The PDK used here is IHP SG13G2 with a modified .lib file: the timing, capacitance and power values were changed, while the .lef, .gds and wire RC files are unchanged. All results below are for the modified .lib, and differ from what the original PDK gives.

`config.mk`:
```
export PLATFORM = ihp-sg13g2
export DESIGN_NAME = sha256_msg_sched
export DESIGN_NICKNAME = d
export VERILOG_FILES = /design/src/rtl/sha256_msg_sched.sv
export SDC_FILE = /design/constraint.sdc
export NUM_CORES = 1
export LEC_CHECK = 0
export BUFFER_PORTS_ARGS = -buffer_cell sg13g2_buf_4
export CELL_PAD_IN_SITES_DETAIL_PLACEMENT = 2
export CELL_PAD_IN_SITES_GLOBAL_PLACEMENT = 2
export CORE_MARGIN = 20
export CORE_UTILIZATION = 40
export CTS_BUF_LIST = sg13g2_buf_8
export CTS_CLUSTER_DIAMETER = 30
export DETAILED_ROUTE_END_ITERATION = 10
export GPL_TIMING_DRIVEN = 0
export LIB_FILES = /design/modified/sg13g2_stdcell_typ_1p20V_25C.lib
export PLACE_DENSITY = 0.95
export SETUP_SLACK_MARGIN = 0.1
export SLEW_MARGIN = 20
export SYNTH_ARGS = -nofsm -noshare
export SYNTH_HDL_FRONTEND = slang
export SYNTH_SLANG_ARGS = --single-unit
```
`constraint.sdc`:
```
create_clock -name clk -period 6 [get_ports clk]
set_clock_uncertainty 0.2 [all_clocks]
set_input_delay 0.6 -clock clk [delete_from_list [all_inputs] [get_ports clk]]
set_output_delay 0.6 -clock clk [all_outputs]
set_load 0.005 [all_outputs]
```
`src/rtl/sha256_msg_sched.sv`:
```
// -----------------------------------------------------------------------------
// sha256_msg_sched
//
// SHA-256 message schedule stage. It accepts one 512-bit padded block over a
// valid/ready handshake and streams the schedule words W[0..ROUNDS-1] to the
// round engine, one word per accepted beat. Only a 16-word sliding window is
// kept. Each beat shifts the window down by one word and appends the next
// expanded word.
//
// Handshakes (both sides): a transfer happens on a rising clk edge where
// valid && ready are both high. valid does not wait for ready. Once valid is
// raised, the payload holds until the transfer happens.
//
// Ports:
//   clk        in   1    rising-edge clock
//   reset      in   1    synchronous, active-high reset
//   blk_valid  in   1    block present on blk_data
//   blk_ready  out  1    stage can accept a block
//   blk_data   in   512  padded block, [511:480] = W[0] ... [31:0] = W[15]
//   w_valid    out  1    W / w_idx / w_last valid
//   w_ready    in   1    consumer takes W this cycle
//   W          out  32   schedule word W[w_idx]
//   w_idx      out  6    round index t
//   w_last     out  1    high when w_idx == ROUNDS-1
//   dbg_state  out  1    FSM state (0 = IDLE, 1 = RUN)
//
// Optional build macro: SHA256_SCHED_PRELOAD_EN
//   When defined, the next block can be accepted on the final beat of the
//   current block. This removes the one-cycle bubble between blocks.
// -----------------------------------------------------------------------------
module sha256_msg_sched #(
    parameter int ROUNDS = 64
) (
    input  logic         clk,
    input  logic         reset,
    input  logic         blk_valid,
    output logic         blk_ready,
    input  logic [511:0] blk_data,
    output logic         w_valid,
    input  logic         w_ready,
    output logic [31:0]  W,
    output logic [5:0]   w_idx,
    output logic         w_last,
    output logic         dbg_state
);

    typedef enum logic {
        IDLE = 1'b0,
        RUN  = 1'b1
    } state_t;

    localparam logic [5:0] LAST_IDX = 6'(ROUNDS - 1);

    state_t      state_q, state_d;
    logic [31:0] win_q [16];
    logic [31:0] win_d [16];
    logic [5:0]  t_q, t_d;
    logic        last_q, last_d;

    logic        beat;
    logic        load;

    function automatic logic [31:0] sig0(input logic [31:0] x);
        return {x[6:0], x[31:7]} ^ {x[17:0], x[31:18]} ^ (x >> 3);
    endfunction

    function automatic logic [31:0] sig1(input logic [31:0] x);
        return {x[16:0], x[31:17]} ^ {x[18:0], x[31:19]} ^ (x >> 10);
    endfunction

    always_comb begin
        state_d = state_q;
        win_d   = win_q;
        t_d     = t_q;
        last_d  = last_q;

        beat = (state_q == RUN) && w_ready;

`ifdef SHA256_SCHED_PRELOAD_EN
        // The final beat frees the window, so a new block can load over it
        // in the same cycle.
        blk_ready = (state_q == IDLE) || ((state_q == RUN) && last_q && w_ready);
`else
        blk_ready = (state_q == IDLE);
`endif

        load = blk_valid && blk_ready;

        if (load) begin
            for (int i = 0; i < 16; i++) begin
                win_d[i] = blk_data[511 - 32*i -: 32];
            end
            t_d     = 6'd0;
            last_d  = 1'b0;
            state_d = RUN;
        end else if (beat) begin
            if (last_q) begin
                t_d     = 6'd0;
                last_d  = 1'b0;
                state_d = IDLE;
            end else begin
                for (int i = 0; i < 15; i++) begin
                    win_d[i] = win_q[i+1];
                end
                // Once win_q[0] holds W[t], win_q[15] becomes W[t+16].
                win_d[15] = sig1(win_q[14]) + win_q[9] + sig0(win_q[1]) + win_q[0];
                t_d       = t_q + 6'd1;
                last_d    = ((t_q + 6'd1) == LAST_IDX);
            end
        end

        w_valid   = (state_q == RUN);
        W         = win_q[0];
        w_idx     = t_q;
        w_last    = last_q;
        dbg_state = state_q;
    end

    always_ff @(posedge clk) begin
        if (reset) begin
            state_q <= IDLE;
            t_q     <= 6'd0;
            last_q  <= 1'b0;
        end else begin
            state_q <= state_d;
            t_q     <= t_d;
            last_q  <= last_d;
        end
        // The window has no reset. It is always loaded before use.
        win_q <= win_d;
    end

endmodule
```
`ihp-sg13g2_excerpts/config.mk`:
```
# Excerpt of ihp-sg13g2/config.mk
# The design's config.mk overrides what is set with ?=.
export DONT_USE_CELLS += \
sg13g2_lgcp_1 \
sg13g2_sighold \
sg13g2_slgcp_1 \
sg13g2_dfrbp_2
export IO_PLACER_V ?= Metal2
export IO_PLACER_H ?= Metal3
export CORE_MARGIN ?= 17.5
export PLACE_DENSITY ?= 0.65
export MIN_ROUTING_LAYER    ?= Metal2
export MAX_ROUTING_LAYER    ?= Metal5
```
`ihp-sg13g2_excerpts/tech.lef`:
```
# Excerpt of ihp-sg13g2/lef/sg13g2_tech.lef
LAYER Metal1
  TYPE ROUTING ;
  DIRECTION HORIZONTAL ;
  PITCH 0.42 ;
  WIDTH 0.16 ;
END Metal1
LAYER Metal2
  TYPE ROUTING ;
  DIRECTION VERTICAL ;
  PITCH 0.48 ;
  WIDTH 0.20 ;
END Metal2
LAYER Metal3
  TYPE ROUTING ;
  DIRECTION HORIZONTAL ;
  PITCH 0.42 ;
  WIDTH 0.20 ;
END Metal3
LAYER Metal4
  TYPE ROUTING ;
  DIRECTION VERTICAL ;
  PITCH 0.48 ;
  WIDTH 0.20 ;
END Metal4
LAYER Metal5
  TYPE ROUTING ;
  DIRECTION HORIZONTAL ;
  PITCH 0.42 ;
  WIDTH 0.20 ;
END Metal5
# Excerpt of ihp-sg13g2/lef/sg13g2_stdcell.lef
SITE CoreSite
  CLASS CORE ;
  SIZE 0.48 BY 3.78 ;
END CoreSite
```
`ihp-sg13g2_excerpts/setRC.tcl`:
```
# Excerpt of ihp-sg13g2/setRC.tcl
# kohm/um and pF/um, for estimates until the routed wires are extracted.
set_layer_rc -layer Metal2 -resistance 2.53519E-03 -capacitance 1.69121E-04
set_layer_rc -layer Metal3 -resistance 1.54329E-03 -capacitance 1.82832E-04
set_layer_rc -layer Metal4 -resistance 6.31424E-04 -capacitance 1.66454E-04
set_layer_rc -layer Metal5 -resistance 6.84051E-04 -capacitance 8.57431E-05
set_wire_rc -signal -resistance 2.07259E-03 -capacitance 1.73072E-04
set_wire_rc -clock -resistance 2.48603E-03 -capacitance 1.44812E-04
```
`ihp-sg13g2_excerpts/modified/cells.lib`:
```
/* modified .lib: these are not the original PDK's values */
/* Excerpt of the modified library that the flow read. Cells: for some kinds of gate, the type with
   the most total area after synthesis (run 1). Some cells of the worst setup path after layout (run
   1) are included. Delay tables are given for some arcs of that path, cut to the rows and columns
   near its slews and loads. Of an arc's conditions, only those that set its delay on the path are
   kept. The other tables are samples, cut to their first index points. Everything else is left out.
   */
/* /design/modified/sg13g2_stdcell_typ_1p20V_25C.lib (modified) */
library (sg13g2_stdcell_typ_1p20V_25C) {
  delay_model : table_lookup;
  capacitive_load_unit (1,pf);
  leakage_power_unit : "1pW";
  time_unit : "1ns";
  voltage_unit : "1V";
  nom_voltage : 1.2;
  power_lut_template (POWER_7x7ds1) {
    variable_1 : input_transition_time;
    variable_2 : total_output_net_capacitance;
  }
  lu_table_template (TIMING_DELAY_7x7ds1) {
    variable_1 : input_net_transition;
    variable_2 : total_output_net_capacitance;
  }
  power_lut_template (passive_POWER_7x1ds1) {
    variable_1 : input_transition_time;
  }
  cell (sg13g2_a21o_1) {
    area : 12.7008;
    pin (X) {
      direction : "output";
      function : "((A1*A2)+B1)";
      timing () {
        related_pin : "B1";
        timing_sense : positive_unate;
        timing_type : combinational;
        when : "(A1 * !A2)";
        cell_fall (TIMING_DELAY_7x7ds1) {
          index_1 ("0.0966, 0.174, 0.3294");
          index_2 ("0.001, 0.0234");
          values ( \
            "0.083334, 0.127524", \
            "0.0993874, 0.14461", \
            "0.122936, 0.169748" \
          );
        }
      }
    }
    pin (A1) {
      direction : "input";
      capacitance : 0.00222842;
    }
    pin (A2) {
      direction : "input";
      capacitance : 0.00230202;
    }
    pin (B1) {
      direction : "input";
      capacitance : 0.00215794;
    }
  }
  cell (sg13g2_a21oi_1) {
    area : 9.072;
    cell_leakage_power : 77.8444;
    pin (Y) {
      direction : "output";
      function : "!((A1*A2)+B1)";
      internal_power () {
        related_pin : "B1";
        rise_power (POWER_7x7ds1) {
          index_1 ("0.0186, 0.0966");
          index_2 ("0.001, 0.0234");
          values ( \
            "0.00324103, 0.00388768", \
            "0.00315512, 0.00352801" \
          );
        }
      }
    }
    pin (A1) {
      direction : "input";
      capacitance : 0.00247141;
    }
    pin (A2) {
      direction : "input";
      capacitance : 0.00250058;
    }
    pin (B1) {
      direction : "input";
      capacitance : 0.0023602;
    }
  }
  cell (sg13g2_and2_1) {
    area : 9.072;
    cell_leakage_power : 169.26;
    pin (X) {
      direction : "output";
      function : "(A*B)";
      timing () {
        related_pin : "A";
        timing_sense : positive_unate;
        timing_type : combinational;
        cell_rise (TIMING_DELAY_7x7ds1) {
          index_1 ("0.0186, 0.0966");
          index_2 ("0.001, 0.0234");
          values ( \
            "0.0822089, 0.167502", \
            "0.122124, 0.208624" \
          );
        }
      }
    }
    pin (A) {
      direction : "input";
      capacitance : 0.00170352;
    }
    pin (B) {
      direction : "input";
      capacitance : 0.0016992;
    }
  }
  cell (sg13g2_buf_1) {
    area : 7.2576;
    cell_leakage_power : 93.7694;
    pin (X) {
      direction : "output";
      function : "A";
      timing () {
        related_pin : "A";
        timing_sense : positive_unate;
        timing_type : combinational;
        cell_rise (TIMING_DELAY_7x7ds1) {
          index_1 ("0.0186, 0.0966, 0.174");
          index_2 ("0.0234, 0.039, 0.0648, 0.108");
          values ( \
            "0.140684, 0.193847, 0.281599, 0.428182", \
            "0.182058, 0.235307, 0.322922, 0.469729", \
            "0.20835, 0.261498, 0.34926, 0.495871" \
          );
        }
      }
    }
    pin (A) {
      direction : "input";
      capacitance : 0.00172018;
    }
  }
  cell (sg13g2_dfrbpq_1) {
    area : 48.9888;
    cell_leakage_power : 490.095;
    pin (Q) {
      direction : "output";
      function : "IQ";
      timing () {
        related_pin : "CLK";
        timing_sense : non_unate;
        timing_type : rising_edge;
        cell_rise (TIMING_DELAY_7x7ds1) {
          index_1 ("0.0186, 0.0966, 0.174");
          index_2 ("0.001, 0.0234");
          values ( \
            "0.139118, 0.197185", \
            "0.172556, 0.231135", \
            "0.195401, 0.253873" \
          );
        }
      }
    }
    pin (CLK) {
      direction : "input";
      capacitance : 0.00232653;
      internal_power () {
        rise_power (passive_POWER_7x1ds1) {
          index_1 ("0.0186, 0.0966, 0.174");
          values ( \
            "0.0151341, 0.0146049, 0.0146411" \
          );
        }
      }
    }
    pin (D) {
      direction : "input";
      capacitance : 0.00119248;
    }
    pin (RESET_B) {
      direction : "input";
      capacitance : 0.00427279;
    }
    ff (IQ,IQN) {
      clear : "RESET_B'";
      clocked_on : "CLK";
      next_state : "D";
    }
  }
  cell (sg13g2_inv_1) {
    area : 5.4432;
    cell_leakage_power : 47.2524;
    pin (Y) {
      direction : "output";
      function : "!(A)";
      timing () {
        related_pin : "A";
        timing_sense : negative_unate;
        timing_type : combinational;
        cell_rise (TIMING_DELAY_7x7ds1) {
          index_1 ("0.0186, 0.0966, 0.174");
          index_2 ("0.001, 0.0234");
          values ( \
            "0.0172743, 0.0713134", \
            "0.0334601, 0.106998", \
            "0.0415458, 0.135265" \
          );
        }
      }
    }
    pin (A) {
      direction : "input";
      capacitance : 0.00192119;
    }
  }
  cell (sg13g2_mux2_1) {
    area : 18.144;
    cell_leakage_power : 253.729;
    pin (X) {
      direction : "output";
      function : "(!S*A0)+(S*A1)";
      timing () {
        related_pin : "A0";
        timing_sense : positive_unate;
        timing_type : combinational;
        cell_fall (TIMING_DELAY_7x7ds1) {
          index_1 ("0.0186, 0.0966");
          index_2 ("0.001, 0.0234, 0.039");
          values ( \
            "0.0962135, 0.1699, 0.207002", \
            "0.127495, 0.202261, 0.239548" \
          );
        }
      }
    }
    pin (A0) {
      direction : "input";
      capacitance : 0.002002;
    }
    pin (A1) {
      direction : "input";
      capacitance : 0.00207692;
    }
    pin (S) {
      direction : "input";
      capacitance : 0.00363622;
    }
  }
  cell (sg13g2_nand2_1) {
    area : 7.2576;
    cell_leakage_power : 66.6214;
    pin (Y) {
      direction : "output";
      function : "!(A*B)";
    }
    pin (A) {
      direction : "input";
      capacitance : 0.00277049;
    }
    pin (B) {
      direction : "input";
      capacitance : 0.002859;
    }
  }
  cell (sg13g2_nand4_1) {
    area : 10.8864;
    pin (Y) {
      direction : "output";
      function : "!(A*B*C*D)";
      timing () {
        related_pin : "C";
        timing_sense : negative_unate;
        timing_type : combinational;
        cell_fall (TIMING_DELAY_7x7ds1) {
          index_1 ("0.174, 0.3294");
          index_2 ("0.001, 0.0234");
          values ( \
            "0.117852, 0.300643", \
            "0.143268, 0.345591" \
          );
        }
      }
    }
    pin (A) {
      direction : "input";
      capacitance : 0.00275619;
    }
    pin (B) {
      direction : "input";
      capacitance : 0.00288993;
    }
    pin (C) {
      direction : "input";
      capacitance : 0.00290791;
    }
    pin (D) {
      direction : "input";
      capacitance : 0.00287937;
    }
  }
  cell (sg13g2_nor2_1) {
    area : 7.2576;
    cell_leakage_power : 115.264;
    pin (Y) {
      direction : "output";
      function : "!(A+B)";
      timing () {
        related_pin : "B";
        timing_sense : negative_unate;
        timing_type : combinational;
        cell_rise (TIMING_DELAY_7x7ds1) {
          index_1 ("0.0186, 0.0966");
          index_2 ("0.001, 0.0234");
          values ( \
            "0.0354437, 0.167884", \
            "0.0583183, 0.203188" \
          );
        }
      }
    }
    pin (A) {
      direction : "input";
      capacitance : 0.00240214;
    }
    pin (B) {
      direction : "input";
      capacitance : 0.00230606;
    }
  }
  cell (sg13g2_o21ai_1) {
    area : 9.072;
    cell_leakage_power : 96.2464;
    pin (Y) {
      direction : "output";
      function : "!((A1+A2)*B1)";
      timing () {
        related_pin : "A1";
        timing_sense : negative_unate;
        timing_type : combinational;
        cell_rise (TIMING_DELAY_7x7ds1) {
          index_1 ("0.0186, 0.0966");
          index_2 ("0.001, 0.0234, 0.039");
          values ( \
            "0.082215, 0.275061, 0.40711", \
            "0.117278, 0.314919, 0.447317" \
          );
        }
      }
      internal_power () {
        related_pin : "B1";
        rise_power (POWER_7x7ds1) {
          index_1 ("0.0186, 0.0966, 0.174");
          index_2 ("0.001, 0.0234, 0.039");
          values ( \
            "0.00231303, 0.00301445, 0.00300404", \
            "0.00210356, 0.00269209, 0.00274531", \
            "0.00230607, 0.00249452, 0.00268075" \
          );
        }
      }
    }
    pin (A1) {
      direction : "input";
      capacitance : 0.00269724;
    }
    pin (A2) {
      direction : "input";
      capacitance : 0.00267248;
    }
    pin (B1) {
      direction : "input";
      capacitance : 0.0025677;
    }
  }
  cell (sg13g2_or2_1) {
    area : 9.072;
    cell_leakage_power : 103.406;
    pin (X) {
      direction : "output";
      function : "(A+B)";
      timing () {
        related_pin : "A";
        timing_sense : positive_unate;
        timing_type : combinational;
        cell_rise (TIMING_DELAY_7x7ds1) {
          index_1 ("0.0186, 0.0966");
          index_2 ("0.001, 0.0234");
          values ( \
            "0.059185, 0.128458", \
            "0.0982069, 0.168029" \
          );
        }
      }
    }
    pin (A) {
      direction : "input";
      capacitance : 0.00214781;
    }
    pin (B) {
      direction : "input";
      capacitance : 0.00199849;
    }
  }
  cell (sg13g2_tiehi) {
    area : 7.2576;
    cell_leakage_power : 48.1949;
    pin (L_HI) {
      direction : "output";
      function : "1";
    }
  }
  cell (sg13g2_xnor2_1) {
    area : 14.5152;
    cell_leakage_power : 140.232;
    pin (Y) {
      direction : "output";
      function : "!(A^B)";
      timing () {
        related_pin : "B";
        timing_sense : non_unate;
        timing_type : combinational;
        cell_rise (TIMING_DELAY_7x7ds1) {
          index_1 ("0.0966, 0.174, 0.3294");
          index_2 ("0.039, 0.0648");
          values ( \
            "0.269752, 0.400645", \
            "0.300766, 0.431672", \
            "0.360981, 0.495572" \
          );
        }
      }
    }
    pin (A) {
      direction : "input";
      capacitance : 0.00432878;
    }
    pin (B) {
      direction : "input";
      capacitance : 0.003918;
    }
  }
}
```
The following results are with the modified .lib, not the original.
---- Word-level counts from Yosys, hierarchy flattened ----
Index checks and enable logic that the tools add are counted.
word-level totals
  bits in registers ....................... 520
  output and inout bits ................... 42
  logic and storage cells ................. 45
cells by class
  add/subtract/negate cells ............... 4
  equality and inequality tests ........... 2
  muxes and demuxes ....................... 8
  bitwise operators ....................... 5
  reductions and logical operators ........ 7
operator list
  operator               count
  $mux W512              3
  $add A32 B32 Y32       3
  $xor A32 B32 Y32       2
  $xor A32 B22 Y32       1
  $xor A32 B29 Y32       1
  $add A6 B1 Y6 const B  1
  $eq A6 B6 Y1 const B   1
  $mux W6                1
  $mux W1                4
  $reduce_and A2 Y1      2
  $reduce_bool A2 Y1     2
  $logic_and A1 B1 Y1    2
  $ne A2 B1 Y1 const B   1
  $reduce_or A2 Y1       1
  $not A1 Y1             1

---- Longest topological paths before layout ----
Gate-level depths: netlist (run 1).
  depth in word-level cells ............... 8
  mapped depth ............................ 25
  gate-level depth less buffers ........... 18

---- Worst setup path before layout (run 1) ----
No wires, ideal clock.
  path type ............................... register -> register
  start point ............................. register win_q[49] (netlist name)
  end point ............................... register win_q[30] (netlist name)
  setup time .............................. 115 ps
  data arrival time ....................... 2393 ps
  path slack .............................. 3292 ps
  stages on the path, launching flop included .. 26
  buffers on the path ..................... 7
  path through ............................ dfrbpq_1 > buf_8 > xnor2_1 > xnor2_1 > buf_8 > nand4_1 > buf_4 > nor3_2 > nor3_2 > nor2_2 > o21ai_1 > o21ai_1 > buf_2 > a21oi_2 > a21o_1 > buf_4 > a221oi_1 > buf_8 > a21oi_2 > o21ai_1 > a221oi_1 > buf_4 > o21ai_1 > nor2b_2 > xnor2_1 > o21ai_1
between the ends
  cells in the longest elaborated chain, start to end .. 8
RTL lines
  what                              line  source
  from (decl)                       55    logic [31:0] win_q [16];
  from (signal assigned)            130   win_q <= win_d;
  $xor A32 B32 Y32                  68    return {x[16:0], x[31:17]} ^ {x[18:0], x[31:19]} ^ (x >> 10);
  $xor A32 B22 Y32 *                68
  $add A32 B32 Y32 * (3 in series)  106   win_d[15] = sig1(win_q[14]) + win_q[9] + sig0(win_q[1]) + win_q[0];
  $mux W512 *                       97    if (last_q) begin
  $mux W512 *                       96    end else if (beat) begin
  $mux W512 *                       89    if (load) begin
Every way passes the cells marked *; elsewhere a longest branch is shown, timed or not. The select of a mux whose other input is x is not followed.
A chain may end at the register's enable or synchronous reset.

---- Final worst setup path (run 1) ----
  start point ............................. register win_q[55] (netlist name)
  end point ............................... register win_q[31] (netlist name)
The elaborated chain is that of the path after synthesis.

---- Cells and area after synthesis (run 1), for the excerpt's cell types ----
instances and area
  cell type         count  total area (um^2)
  dfrbpq_1          520    25474.2
  o21ai_1           587    5325.3
  a21oi_1           567    5143.8
  and2_1            494    4481.6
  nand2_1           570    4136.8
  xnor2_1           233    3382.0
  buf_1             398    2888.5
  nor2_1            122    885.4
  a21o_1            26     330.2
  or2_1             21     190.5
  inv_1             30     163.3
  mux2_1            6      108.9
  nand4_1           5      54.4
  tiehi             1      7.3
  other types (18)  212    2602.9
  total             3792   55175.1

---- Worst setup path after layout (run 1), arc by arc ----
Loads are pin plus wire capacitance. Wire resistance can move a delay away from a plain table lookup.
start of the path
  path type ............................... register -> register
  clock arrival at the launching flip-flop .. 0.5423 ns
arcs
  cell type  timing arc  transitions   input wire delay (ns)  input transition (ns)  output load (pF)  arc delay (ns)
  dfrbpq_1   CLK to Q    rise to rise  0.0000                 0.0376                 0.0080            0.1653
  buf_4      A to X      rise to rise  0.0001                 0.0377                 0.0704            0.1676
  xnor2_1    A to Y      rise to rise  0.0015                 0.1034                 0.0101            0.1228
  xnor2_1    B to Y      rise to rise  0.0001                 0.1016                 0.0420            0.2858
  a21oi_1    A2 to Y     rise to fall  0.0021                 0.3206                 0.0052            0.0973
  nor2_1     B to Y      fall to rise  0.0000                 0.0586                 0.0167            0.1443
  xnor2_1    A to Y      rise to rise  0.0001                 0.1545                 0.0099            0.1337
  buf_8      A to X      rise to rise  0.0001                 0.1034                 0.0096            0.1211
  buf_1      A to X      rise to rise  0.0000                 0.0275                 0.0431            0.2119
  nand2_1    B to Y      rise to fall  0.0010                 0.2203                 0.0059            0.1039
  mux2_1     A0 to X     fall to fall  0.0001                 0.0722                 0.0076            0.1396
  o21ai_1    A2 to Y     fall to rise  0.0001                 0.0468                 0.0172            0.2277
  nand4_1    C to Y      rise to fall  0.0005                 0.2446                 0.0050            0.1639
  a21o_1     B1 to X     fall to fall  0.0001                 0.1106                 0.0106            0.1051
  buf_4      A to X      fall to fall  0.0002                 0.0335                 0.0332            0.1118
  a221oi_1   B2 to Y     fall to rise  0.0010                 0.0476                 0.0160            0.1711
  buf_8      A to X      rise to rise  0.0004                 0.1746                 0.0309            0.1592
  a21oi_2    A2 to Y     rise to fall  0.0007                 0.0429                 0.0379            0.0877
  o21ai_1    A1 to Y     fall to rise  0.0014                 0.0899                 0.0111            0.2028
  a221oi_1   B2 to Y     rise to fall  0.0002                 0.1747                 0.0040            0.0789
  buf_4      A to X      fall to fall  0.0000                 0.0559                 0.0186            0.1129
  o21ai_1    A1 to Y     fall to rise  0.0003                 0.0359                 0.0153            0.2134
  a21oi_1    B1 to Y     rise to fall  0.0002                 0.2228                 0.0086            0.0667
  xnor2_1    A to Y      fall to fall  0.0002                 0.0632                 0.0242            0.1680
  o21ai_1    A2 to Y     fall to rise  0.0012                 0.1367                 0.0076            0.1833
end of the path
  data arrival time ....................... 4.3000 ns
  required time ........................... 6.2017 ns
  path slack .............................. 1.9017 ns

The following results are with the modified .lib, not the original.
==> results of run 1 <==
per-stage QoR:
step | hold slack [ns] | worst slack [ns] | cell area [um2]
global route | -0.0130 | 1.70 | 74500
global placement | 0.0499 | 2.58 | 67000
finish | 0.0662 | 1.90 | 74500
CTS | 0.000238 | 2.01 | 74400
floorplan | 0.0398 | 3.29 | 58900
detailed placement | 0.0552 | 2.34 | 68600
layout make-up:
type                    instances  share of cell area, %
tie cells                     520                   5.06
clock buffers                 215                   6.80
clock inverters               106                   1.03
flip-flops and latches        520                   34.2
inverters                      30                  0.219
repair buffers                776                   13.1
multi-input cells            2788                   34.8
plain buffers                 453                   4.85
cells by family (layout without fill, tap and decap cells):
group           Yosys count  after routing  share of synthesized area (%)
other cells               1            520                         0.0132
compound gates         1210           1210                           20.2
mux                       6              6                          0.197
simple gates           1280           1280                           18.9
buf+inv                 483           1580                           6.84
flops                   520            520                           46.2
xor+xnor                292            292                           7.68
what timing repair did:
item	CTS	global route
setup buffers	0	0
hold endpoints to repair	1	8
hold buffers	1	8
cells in the mapped netlist:
library cell     instances  area (um2)
sg13g2_buf_1           398        2890
sg13g2_nor3_2            3        49.0
sg13g2_a21oi_2           2        29.0
sg13g2_nor2b_1          14         127
sg13g2_or2_1            21         191
sg13g2_nand4_1           5        54.4
sg13g2_nor2_1          122         885
sg13g2_xnor2_1         233        3380
sg13g2_buf_8            11         259
sg13g2_nand3_1          16         145
sg13g2_nand2b_2          1        14.5
sg13g2_dfrbpq_1        520       25500
sg13g2_mux2_1            6         109
sg13g2_buf_2            32         290
sg13g2_a21oi_1         567        5140
sg13g2_nor4_1            2        21.8
sg13g2_a221oi_1          8         116
sg13g2_nand2_1         570        4140
sg13g2_tiehi             1        7.26
sg13g2_o21ai_1         587        5330
sg13g2_a22oi_1          20         217
sg13g2_nand2b_1         14         127
sg13g2_nor2b_2           1        12.7
sg13g2_a21o_1           26         330
sg13g2_buf_4            12         174
sg13g2_and2_1          494        4480
sg13g2_nor2_2            1        10.9
sg13g2_or3_1             1        12.7
sg13g2_nor3_1           14         127
sg13g2_and3_1            1        12.7
sg13g2_xor2_1           59         856
sg13g2_inv_1            30         163
flip-flops by register name, summed over array words and instances (netlist names):
register	count
w_idx	6
dbg_state	1
w_last	1
W	32
win_q	480
worst max-delay path by stage:
stage	startpoint	endpoint	slack (ns)	cells after the start
4_1_cts	win_q[55]	win_q[30]	2.01	24
5_1_grt	win_q[448]	win_q[31]	1.70	23
2_1_floorplan	win_q[49]	win_q[30]	3.29	25
3_3_place_gp	win_q[43]	win_q[30]	2.58	23
6_report	win_q[55]	win_q[31]	1.90	24
3_5_place_dp	win_q[206]	win_q[30]	2.34	23
report_power, final:
group / internal (uW) / switching, uW / total, uW
Clock: 4900 / 1430 / 6330
Sequential: 8010 / 397 / 8400
Combinational: 4650 / 5620 / 10300
routing by layer:
layer / vias up / GRT usage, %
Metal1: 15500 / -
Metal2: 18900 / 48.2
Metal3: 2174 / 25.5
Metal4: 48 / 2.42
Metal5: - / 0
worst reg2reg max path, stage delays in order (launching register included):
cell             delay, ns
sg13g2_dfrbpq_1       0.17
sg13g2_buf_4          0.17
sg13g2_xnor2_1        0.12
sg13g2_xnor2_1        0.29
sg13g2_a21oi_1        0.10
sg13g2_nor2_1         0.14
sg13g2_xnor2_1        0.13
sg13g2_buf_8          0.12
sg13g2_buf_1          0.21
sg13g2_nand2_1        0.10
sg13g2_mux2_1         0.14
sg13g2_o21ai_1        0.23
sg13g2_nand4_1        0.16
sg13g2_a21o_1         0.11
sg13g2_buf_4          0.11
sg13g2_a221oi_1       0.17
sg13g2_buf_8          0.16
sg13g2_a21oi_2        0.09
sg13g2_o21ai_1        0.20
sg13g2_a221oi_1       0.08
sg13g2_buf_4          0.11
sg13g2_o21ai_1        0.21
sg13g2_a21oi_1        0.07
sg13g2_xnor2_1        0.17
sg13g2_o21ai_1        0.18
==> impl_metrics.sql, run 1 <==
INSERT INTO impl_metrics (metric_group, metric, value, unit) VALUES
('outcome', 'outcome', 'finished with violations', ''),
('outcome', 'violated_checks', 'max-fanout violations', ''),
('cells_and_area', 'multi_input_comb_area', '25900', 'um2'),
('route', 'wl_metal2', '133000', 'um'),
('route', 'metal4WireLength', '24400', 'um'),
('route', 'routed_wirelength_normalized_by_instance_count', '47.3', 'um'),
('setup_path', 'timing.critical_path.required', '6.20', 'ns'),
('cells_and_area', 'final_common_cell', 'sg13g2_buf_1', ''),
('global_route', 'grt_pass1_vias', '36000', ''),
('run', 'max-cap-violations', '0', ''),
('setup_path', 'worst_setup_path_end_kind', 'flip-flop', ''),
('clock_tree', 'clock_tree.buffer_depth', '4', ''),
('route', 'sum_of_routed_wire_length_over_all_layers', '256000', 'um'),
('floorplan', 'placeable_core_region', '136000', 'um2'),
('power', 'vdd_drop_max', '19.7', 'mV'),
('route', 'drc_errors', '0', ''),
('placement', 'place.detailed.hpwl', '167000', 'um'),
('yosys', 'yosysSeqAreaShare', '46.2', '%'),
('cells_and_area', 'seqCellArea', '25500', 'um2'),
('setup_path', 'worst_r2r_startpoint', 'win_q[55]', ''),
('timing', 'timing.max_slew.rel_slack', '73.0', '%'),
('yosys', 'netlist_area', '55200', 'um2'),
('global_route', 'track_usage', '18.4', '%'),
('min_path', 'hold_start', 'win_q[351]', ''),
('yosys', 'postSynthCellCount', '3792', ''),
('floorplan', 'floorplan.die.width', '411', 'um'),
('timing', 'drv_fanout', '1', ''),
('yosys', 'synthesis_warnings', '1', ''),
('global_route', 'global_route_wire_length_before_repair', '344000', 'um'),
('setup_path', 'worst-setup-path-type', 'flip-flop to flip-flop', ''),
('placement', 'post-place-cells', '5078', ''),
('setup_path', 'critPathLaunchType', 'flip-flop', ''),
('clock_tree', 'worst_skew_pair.late_latency', '0.55', 'ns'),
('timing', 'setup_viol', '0', ''),
('floorplan', 'floorplan.die_area', '169000', 'um2'),
('setup_path', 'critical_path_peak_fanout', '8', ''),
('placement', 'placement.io_buffers', '557', ''),
('clock_tree', 'cts_sinks', '520', ''),
('cells_and_area', 'antenna-diode-count', '0', ''),
('global_route', 'antenna_found_initial', '1', ''),
('cells_and_area', 'drive_above_1_share', '16.5', '%'),
('power', 'leakage', '3.61', 'uW'),
('setup_path', 'cell_type_group_with_the_largest_total_delay_on_the_critical_path', 'compound AO/OA/AOI/OAI gates', ''),
('route', 'detail_route.vias_per_cell', '6.77', ''),
('floorplan', 'fp.dieH', '411', 'um'),
('timing', 'worst-slew-pin-transition', '0.677', 'ns'),
('route', 'drt_iter0_drc', '3542', ''),
('route', 'metal3RoutedLength', '98300', 'um'),
('floorplan', 'taps', '0', ''),
('clock_tree', 'htreeDepth', '5', ''),
('min_path', 'hold_depth', '2', ''),
('timing', 'final_max_slew_viol_count', '0', ''),
('setup_path', 'worstReg2RegEnd', 'win_q[31]', ''),
('timing', 'period_needed', '4.10', 'ns'),
('cells_and_area', 'area.growth.synth_to_final', '35.1', '%'),
('power', 'p_per_area', '335', 'nW/um2'),
('global_route', 'grt_start_max_net_pins', '17', ''),
('clock_tree', 'cts_root_buf', 'sg13g2_buf_8', ''),
('timing', 'grt_setup_unrepaired', 'no', ''),
('clock_tree', 'cts_tree', 'built', ''),
('timing', 'tns', '0', 'ns'),
('setup_path', 'worst-r2r-cell-count', '24', ''),
('floorplan', 'starting_density_of_the_core', '40.6', '%'),
('yosys', 'synth_cell_types', '32', ''),
('setup_path', 'crit_path_cell_trace', 'buf_4 > xnor2_1 > xnor2_1 > a21oi_1 > nor2_1 > xnor2_1 > buf_8 > buf_1 > nand2_1 > mux2_1 > o21ai_1 > nand4_1 > a21o_1 > buf_4 > a221oi_1 > buf_8 > a21oi_2 > o21ai_1 > a221oi_1 > buf_4 > o21ai_1 > a21oi_1 > xnor2_1 > o21ai_1', ''),
('setup_path', 'critical-path-slowest-cell', 'sg13g2_xnor2_1', ''),
('timing', 'final.period_utilization', '68.3', '%'),
('clock_tree', 'cts-buffers-inserted', '212', ''),
('cells_and_area', 'final_util', '54.8', '%'),
('placement', 'routabilityCongestion', '0.600', ''),
('route', 'detail-route-antenna-nets', '0', '');
Note: power is estimated with default switching activity, not from simulation.
==> run 2, diff against run 1 <==
- CORE_UTILIZATION: 40 -> 37
- PLACE_DENSITY: 0.95 -> 0.9
- clock period: 6 -> 4.3 ns (I/O delays scaled with it)
The following results are with the modified .lib, not the original.
==> run 2 against run 1 <==
Compared with the run above: the run still ends with max-fanout violations unresolved; clock power up 52%; register-to-register slack worse by 1.6 ns; fmax up 1.3%; largest power group unchanged; critical path type unchanged; critical path depth unchanged; non-clock buffer count up 492.
==> impl_metrics.sql, run 2 (synthesis gave the netlist of run 1 again) <==
INSERT INTO impl_metrics (metric_group, metric, value, unit) VALUES
('timing', 'layout_setup_ws', '0.255', 'ns'),
('clock_tree', 'cts_root_buf', 'sg13g2_buf_8', ''),
('timing', 'period_needed', '4.05', 'ns'),
('setup_path', 'critical_path_peak_fanout', '8', ''),
('setup_path', 'worst-path-buf-inv', '6', ''),
('placement', 'placement.io_buffers', '557', ''),
('placement', 'detailedPlace.worstSlack', '0.715', 'ns'),
('cells_and_area', 'max_flop_register', 'win_q', ''),
('setup_path', 'critical-path-slowest-cell', 'sg13g2_o21ai_1', ''),
('global_route', 'track_usage', '20.9', '%'),
('timing', 'drv_fanout', '1', ''),
('clock_tree', 'cts_tree', 'built', ''),
('cells_and_area', 'final_common_cell', 'sg13g2_buf_1', ''),
('power', 'comb_power_share', '41.2', '%'),
('cells_and_area', 'flip_flop_count_of_the_largest_register_after_layout', '480', ''),
('timing', 'fmax', '247', 'MHz'),
('timing', 'final_max_slew_viol_count', '0', ''),
('min_path', 'timing.hold.worst.class', 'primary input to flip-flop', ''),
('global_route', 'overflow', '0', ''),
('global_route', 'grt_start_max_net_pins', '17', ''),
('clock_tree', 'worst_setup_hold_path_clk_slew', '0.04', 'ns'),
('timing', 'grt_setup_unrepaired', 'no', ''),
('clock_tree', 'clock_tree.buffer_depth', '4', ''),
('setup_path', 'worst-setup-path-type', 'flip-flop to flip-flop', ''),
('clock_tree', 'htreeDepth', '5', ''),
('floorplan', 'io_count', '558', ''),
('setup_path', 'cpMostUsedCell', 'sg13g2_o21ai_1', ''),
('cells_and_area', 'nets', '6314', ''),
('cells_and_area', 'layout.cell_area.non_filler', '83000', 'um2'),
('cells_and_area', 'mostFrequentLayoutCells', '605 x sg13g2_buf_1, 587 x sg13g2_o21ai_1, 570 x sg13g2_nand2_1', ''),
('global_route', 'global_route_wire_length_before_repair', '409000', 'um'),
('clock_tree', 'worst_skew_pair.late_latency', '0.60', 'ns'),
('timing', 'tns', '0', 'ns'),
('power', 'p_per_area', '441', 'nW/um2'),
('floorplan', 'placeable_core_region', '147000', 'um2'),
('power', 'p_clk_share', '26.3', '%'),
('power', 'post-layout-total-power', '36600', 'uW'),
('timing', 'setup_viol', '0', ''),
('route', 'drt_iter0_drc', '5189', ''),
('route', 'drc_errors', '0', ''),
('clock_tree', 'cts_sinks', '520', ''),
('setup_path', 'cpPeakStageDelay', '0.24', 'ns'),
('floorplan', 'floorplan.die_area', '182000', 'um2'),
('floorplan', 'floorplan.die.width', '426', 'um'),
('timing', 'timing.max_slew.rel_slack', '69.4', '%'),
('outcome', 'outcome', 'finished with violations', ''),
('placement', 'routabilityCongestion', '0.580', ''),
('cells_and_area', 'area.growth.synth_to_final', '50.4', '%'),
('power', 'leakage', '3.89', 'uW'),
('global_route', 'antenna_found_initial', '16', ''),
('placement', 'placement.cell_area', '68600', 'um2'),
('clock_tree', 'cts-buffers-inserted', '217', ''),
('route', 'detail-route-antenna-nets', '0', ''),
('outcome', 'violated_checks', 'max-fanout violations', ''),
('floorplan', 'starting_density_of_the_core', '37.4', '%'),
('setup_path', 'worst_setup_path_end_kind', 'flip-flop', ''),
('power', 'power_spent_charging_and_discharging_nets', '11300', 'uW'),
('timing', 'worst-slew-pin-transition', '0.767', 'ns'),
('placement', 'place.detailed.hpwl', '164000', 'um'),
('power', 'seq_power_share', '32.5', '%'),
('route', 'sum_of_routed_wire_length_over_all_layers', '330000', 'um'),
('setup_path', 'cell_type_group_with_the_largest_total_delay_on_the_critical_path', 'compound AO/OA/AOI/OAI gates', ''),
('power', 'power_switching_share', '30.9', '%'),
('setup_path', 'worst-endpoint-arrival', '4.26', 'ns'),
('power', 'vdd_drop_max', '17.4', 'mV'),
('route', 'detail_route.vias_per_cell', '7.19', ''),
('setup_path', 'crit_path_cell_trace', 'buf_4 > xnor2_1 > xnor2_1 > nor2_1 > nor2_1 > buf_8 > buf_1 > nor2_1 > o21ai_1 > a221oi_1 > o21ai_1 > nand3_1 > buf_2 > and3_1 > a221oi_1 > buf_8 > a21oi_2 > o21ai_1 > a221oi_1 > buf_4 > o21ai_1 > nor2b_2 > xnor2_1 > o21ai_1', ''),
('timing', 'final.period_utilization', '94.1', '%'),
('setup_path', 'critPathLaunchType', 'flip-flop', ''),
('route', 'routed_wirelength_normalized_by_instance_count', '55.6', 'um'),
('route', 'first_pass_iters', '7', ''),
('floorplan', 'taps', '0', ''),
('timing', 'finalHoldViolations', '0', ''),
('floorplan', 'fp.dieH', '426', 'um'),
('power', 'internal-power', '25300', 'uW'),
('cells_and_area', 'drive_above_1_share', '15.3', '%'),
('global_route', 'grt_pass1_vias', '39600', ''),
('floorplan', 'floorplan.rows', '101', ''),
('run', 'max-cap-violations', '0', ''),
('setup_path', 'timing.critical_path.required', '4.51', 'ns'),
('route', 'dr_total_vias', '42600', '');
[run 2: path summary, 6_finish.rpt]
check / startpoint / endpoint / slack (ns) / cells past startpoint
worst max-delay path: win_q[61] / win_q[30] / 0.25 / 24
worst min-delay path: blk_data[63] / win_q[63] / 0.05 / 3
worst min register to register: win_q[287] / win_q[287] / 0.07 / 2
worst max register to register: win_q[61] / win_q[30] / 0.25 / 24
[run 2: final cells by class]
cell class | count | area [um2]
Fill cell | 9067 | 64400
Multi-Input combinational cell | 2788 | 25900
Sequential cell | 520 | 25500
Timing Repair Buffer | 1271 | 17800
Clock buffer | 225 | 5310
Tie cell | 520 | 3770
Buffer | 450 | 3590
Clock inverter | 118 | 846
Inverter | 30 | 163
Antenna cell | 12 | 65.3
[run 2: through the flow]
stage,util (%),std cells,hold WS [ns]
6_report,56.3,5934,0.0548
3_3_place_gp,45.5,4868,0.0497
2_1_floorplan,-,4311,0.0398
4_1_cts,56.2,5918,0.00103
3_5_place_dp,46.5,5078,0.0558
5_1_grt,56.3,5933,-0.0179
[run 2: what timing repair did]
item | in CTS | in global routing
hold buffers | 497 | 6
resized for setup | 0 | 1
setup buffers | 0 | 1
endpoints found under the hold margin | 497 | 6
endpoints found under the setup margin | 0 | 1
[run 2: layer usage]
metal	track usage [%]	wire [um]	vias to the layer above	part of all wire (%)
Metal1	-	-	16500	-
Metal3	25.8	113000	4182	34
Metal5	0.135	1280	-	0.39
Metal4	7.08	58000	148	18
Metal2	54.3	157000	21800	48
[run 2: power groups by stage]
stage | Combinational, uW | Clock, uW | Sequential (uW)
after floorplan | 8660 | 0 | 11400
after global placement | 11900 | 0 | 11700
after detailed placement | 12500 | 0 | 11700
after CTS | 13400 | 9020 | 11700
after global routing | 15600 | 9740 | 11900
final | 15100 | 9630 | 11900
[run 2: worst min-delay path, delay by kind of cell]
kind / cells / cell delay, ns
compound gates: 2 / 0.27
buf+inv: 1 / 0.08
==> run 3, diff against run 2 <==
- ABC_AREA: default -> 1
- CORE_UTILIZATION: 37 -> 36
The following results are with the modified .lib, not the original.
==> run 3 against run 2 <==
Compared with the run above: critical path type unchanged; power shrank 4.5%; wire length shrank 5.0%; the flow still finishes with violations (max-fanout violations); largest cell class is now flip-flops and latches; utilization shrank 0.96 points; final cell count grew 4.9%; sequential power shrank 6%; worst setup slack gained 0.22 ns; non-clock buffer count shrank 115; synthesized cell count grew 6.8%; via count shrank 2.0%; fmax grew 5.7%.
==> impl_metrics.sql, run 3 <==
INSERT INTO impl_metrics (metric_group, metric, value, unit) VALUES
('outcome', 'violated_checks', 'max-fanout violations', ''),
('yosys', 'synth.top_cells.by_count', '1,026 x sg13g2_a21oi_1, 1,000 x sg13g2_nor2_1, 529 x sg13g2_inv_1', ''),
('yosys', 'post_synth_main_area_contributors', 'sg13g2_dfrbpq_1 46%, sg13g2_a21oi_1 17%, sg13g2_nor2_1 13%, sg13g2_inv_1 5.2%, sg13g2_xnor2_1 5.1%', ''),
('min_path', 'hold_depth', '2', ''),
('cells_and_area', 'final_common_cell', 'sg13g2_a21oi_1', ''),
('yosys', 'synth_largest_area_cell', 'sg13g2_dfrbpq_1', ''),
('timing', 'timing.max_slew.rel_slack', '75.8', '%'),
('cells_and_area', 'nets', '6587', ''),
('clock_tree', 'cts_root_buf', 'sg13g2_buf_8', ''),
('min_path', 'hold_start', 'win_q[159]', ''),
('timing', 'setup_viol', '0', ''),
('clock_tree', 'post_cts_resize_count', '0', ''),
('cells_and_area', 'area.growth.synth_to_final', '51.3', '%'),
('clock_tree', 'worst_setup_hold_path_clk_slew', '0.03', 'ns'),
('global_route', 'grt_start_max_net_pins', '17', ''),
('global_route', 'antenna_found_initial', '15', ''),
('floorplan', 'floorplan.rows', '102', ''),
('setup_path', 'timing.critical_path.required', '4.51', 'ns'),
('yosys', 'post_synth.cell_area_avg', '13.6', 'um2'),
('outcome', 'outcome', 'finished with violations', ''),
('yosys', 'netlist_area', '55100', 'um2'),
('yosys', 'postSynthCellCount', '4049', ''),
('cells_and_area', 'layout.cell_area.non_filler', '83400', 'um2'),
('yosys', 'synth_seq_cells', '520', ''),
('floorplan', 'taps', '0', ''),
('setup_path', 'worst-endpoint-arrival', '4.03', 'ns'),
('cells_and_area', 'mostFrequentLayoutCells', '1,026 x sg13g2_a21oi_1, 1,000 x sg13g2_nor2_1, 601 x sg13g2_inv_1', ''),
('yosys', 'synthesis_warnings', '1', ''),
('global_route', 'grt_pass1_vias', '40200', ''),
('setup_path', 'worst-r2r-cell-count', '13', ''),
('clock_tree', 'clock_tree.buffer_depth', '4', ''),
('yosys', 'synth_cell_types', '30', ''),
('route', 'dr_total_vias', '41800', ''),
('clock_tree', 'cts_sinks', '520', ''),
('floorplan', 'starting_density_of_the_core', '36.6', '%'),
('setup_path', 'worstReg2RegEnd', 'win_q[398]', ''),
('clock_tree', 'cts-buffers-inserted', '230', ''),
('min_path', 'hold-path-endpoint', 'win_q[159]', ''),
('floorplan', 'placeable_core_region', '151000', 'um2'),
('timing', 'layout_setup_ws', '0.473', 'ns'),
('global_route', 'overflow', '0', ''),
('min_path', 'timing.hold.worst.class', 'flip-flop to flip-flop', ''),
('yosys', 'yosys.cell_count.top_type', 'sg13g2_a21oi_1', ''),
('yosys', 'top_flip_flop_cell_by_instance_count_after_synthesis', 'sg13g2_dfrbpq_1', ''),
('timing', 'drv_fanout', '1', ''),
('route', 'routed_wirelength_normalized_by_instance_count', '50.4', 'um'),
('setup_path', 'ff2ff_setup_slack', '0.47', 'ns'),
('timing', 'final_max_slew_viol_count', '0', ''),
('setup_path', 'worst-setup-path-type', 'flip-flop to flip-flop', ''),
('timing', 'grt_setup_unrepaired', 'no', ''),
('cells_and_area', 'max_flop_register', 'win_q', ''),
('yosys', 'synth_top_area_share', '46.2', '%'),
('power', 'leakage', '4.05', 'uW'),
('floorplan', 'io_count', '558', ''),
('floorplan', 'fp.dieH', '431', 'um'),
('placement', 'placement.cell_area', '68500', 'um2'),
('route', 'drt_iter0_drc', '4684', ''),
('run', 'max-cap-violations', '0', ''),
('route', 'drc_errors', '0', ''),
('floorplan', 'floorplan.die.width', '431', 'um'),
('clock_tree', 'worst_skew_pair.late_latency', '0.56', 'ns'),
('timing', 'fmax', '261', 'MHz'),
('route', 'first_pass_iters', '5', ''),
('yosys', 'yosysSeqAreaShare', '46.2', '%'),
('placement', 'detailedPlace.worstSlack', '0.643', 'ns'),
('power', 'p_per_area', '419', 'nW/um2'),
('timing', 'period_needed', '3.83', 'ns'),
('timing', 'tns', '0', 'ns'),
('cells_and_area', 'flip_flop_count_of_the_largest_register_after_layout', '480', ''),
('route', 'detail-route-antenna-nets', '0', ''),
('setup_path', 'critPathLaunchType', 'flip-flop', ''),
('route', 'sum_of_routed_wire_length_over_all_layers', '313000', 'um'),
('clock_tree', 'cts_tree', 'built', ''),
('clock_tree', 'htreeDepth', '5', ''),
('setup_path', 'worst_r2r_startpoint', 'dbg_state', ''),
('placement', 'routabilityCongestion', '0.587', ''),
('global_route', 'global_route_wire_length_before_repair', '420000', 'um'),
('timing', 'worst-slew-pin-transition', '0.608', 'ns'),
('timing', 'finalHoldViolations', '0', ''),
('setup_path', 'worst_setup_path_end_kind', 'flip-flop', ''),
('timing', 'final.period_utilization', '89.0', '%'),
('placement', 'placement.io_buffers', '557', ''),
('power', 'post-layout-total-power', '34900', 'uW'),
('cells_and_area', 'drive_above_1_share', '14.8', '%'),
('route', 'detail_route.vias_per_cell', '6.72', ''),
('floorplan', 'floorplan.die_area', '186000', 'um2'),
('global_route', 'track_usage', '21.2', '%'),
('placement', 'place.detailed.hpwl', '173000', 'um'),
('power', 'vdd_drop_max', '16.8', 'mV'),
('setup_path', 'critical_path_peak_fanout', '8', '');
-- run 3: cell count changes after synthesis, sizes merged, moves of 119 or more --
cell,previous run,this run
a21oi,569,1050
and2,494,10
inv,30,547
nand2,570,54
nor2,123,1003
nor2b,15,134
o21ai,587,15
-- run 3: worst max-delay path, cell delays in order, from the launching register on --
cell and delay [ns]:
sg13g2_dfrbpq_1 0.20, sg13g2_nand2_1 0.06, sg13g2_buf_1 0.17, sg13g2_nor2_1 0.07, sg13g2_buf_1 0.16, sg13g2_nor2_1 0.09, sg13g2_buf_1 0.22, sg13g2_buf_1 0.55
sg13g2_buf_1 0.38, sg13g2_buf_1 0.50, sg13g2_buf_1 0.42, sg13g2_buf_1 0.40, sg13g2_nor2_1 0.16, sg13g2_a21oi_1 0.10
-- run 3: layer usage --
layer | up-vias | global-route usage [%] | wire (um) | part of all wire (%)
Metal1 | 16800 | - | - | -
Metal2 | 21700 | 56.0 | 160000 | 51
Metal3 | 3249 | 26.5 | 111000 | 35
Metal4 | 42 | 6.02 | 41800 | 13
Metal5 | - | 0 | 371 | 0.12
-- run 3: cell type report --
type,instances,area (um2)
Fill cell,9364,67300
Sequential cell,520,25500
Multi-Input combinational cell,2646,24100
Timing Repair Buffer,1271,17900
Clock buffer,241,5680
Tie cell,520,3770
Inverter,547,3010
Buffer,335,2510
Clock inverter,132,900
Antenna cell,10,54.4
-- run 3: how the worst max path moves through the flow --
stage / to / cells after the start / from / slack, ns
final: win_q[398] / 13 / dbg_state / 0.47
after global routing: win_q[398] / 13 / dbg_state / 0.39
after CTS: win_q[398] / 13 / dbg_state / 0.89
after detailed placement: win_q[394] / 14 / w_ready / 0.64
after global placement: win_q[0] / 12 / w_ready / 1.11
after floorplan: win_q[28] / 44 / win_q[53] / 1.97
-- run 3: logic make-up (layout without fill, tap and decap cells) --
logic type,Yosys count,after routing,synth area share (%)
xor gates and xnor gates,271,271,7.14
DFF,520,520,46.2
AOI/OAI and AO/OA,1142,1142,19.5
muxes,11,11,0.362
other,1,530,0.0132
buffers and inverters,882,2526,10.0
and+or+nand+nor,1222,1222,16.7
-- run 3: power breakdown --
| group | internal (uW) | switching (uW) |
|---|---|---|
| clock network | 7660 | 2360 |
| logic | 6350 | 7370 |
| registers | 10700 | 506 |
| total | 24700 | 10200 |
-- run 3: repair_timing --
action / CTS / global route
setup buffers: 0 / 0
hold buffers: 505 / 2
endpoints found under the hold margin: 511 / 2
-- run 3: through the flow --
step           utilization (%)  instances  hold WS, ns
2_1_floorplan                -       4568       0.0166
3_3_place_gp              44.5       5125       0.0245
3_5_place_dp              45.4       5331       0.0283
4_1_cts                   55.3       6209      0.00121
5_1_grt                   55.4       6222      0.00487
6_report                  55.4       6222       0.0435
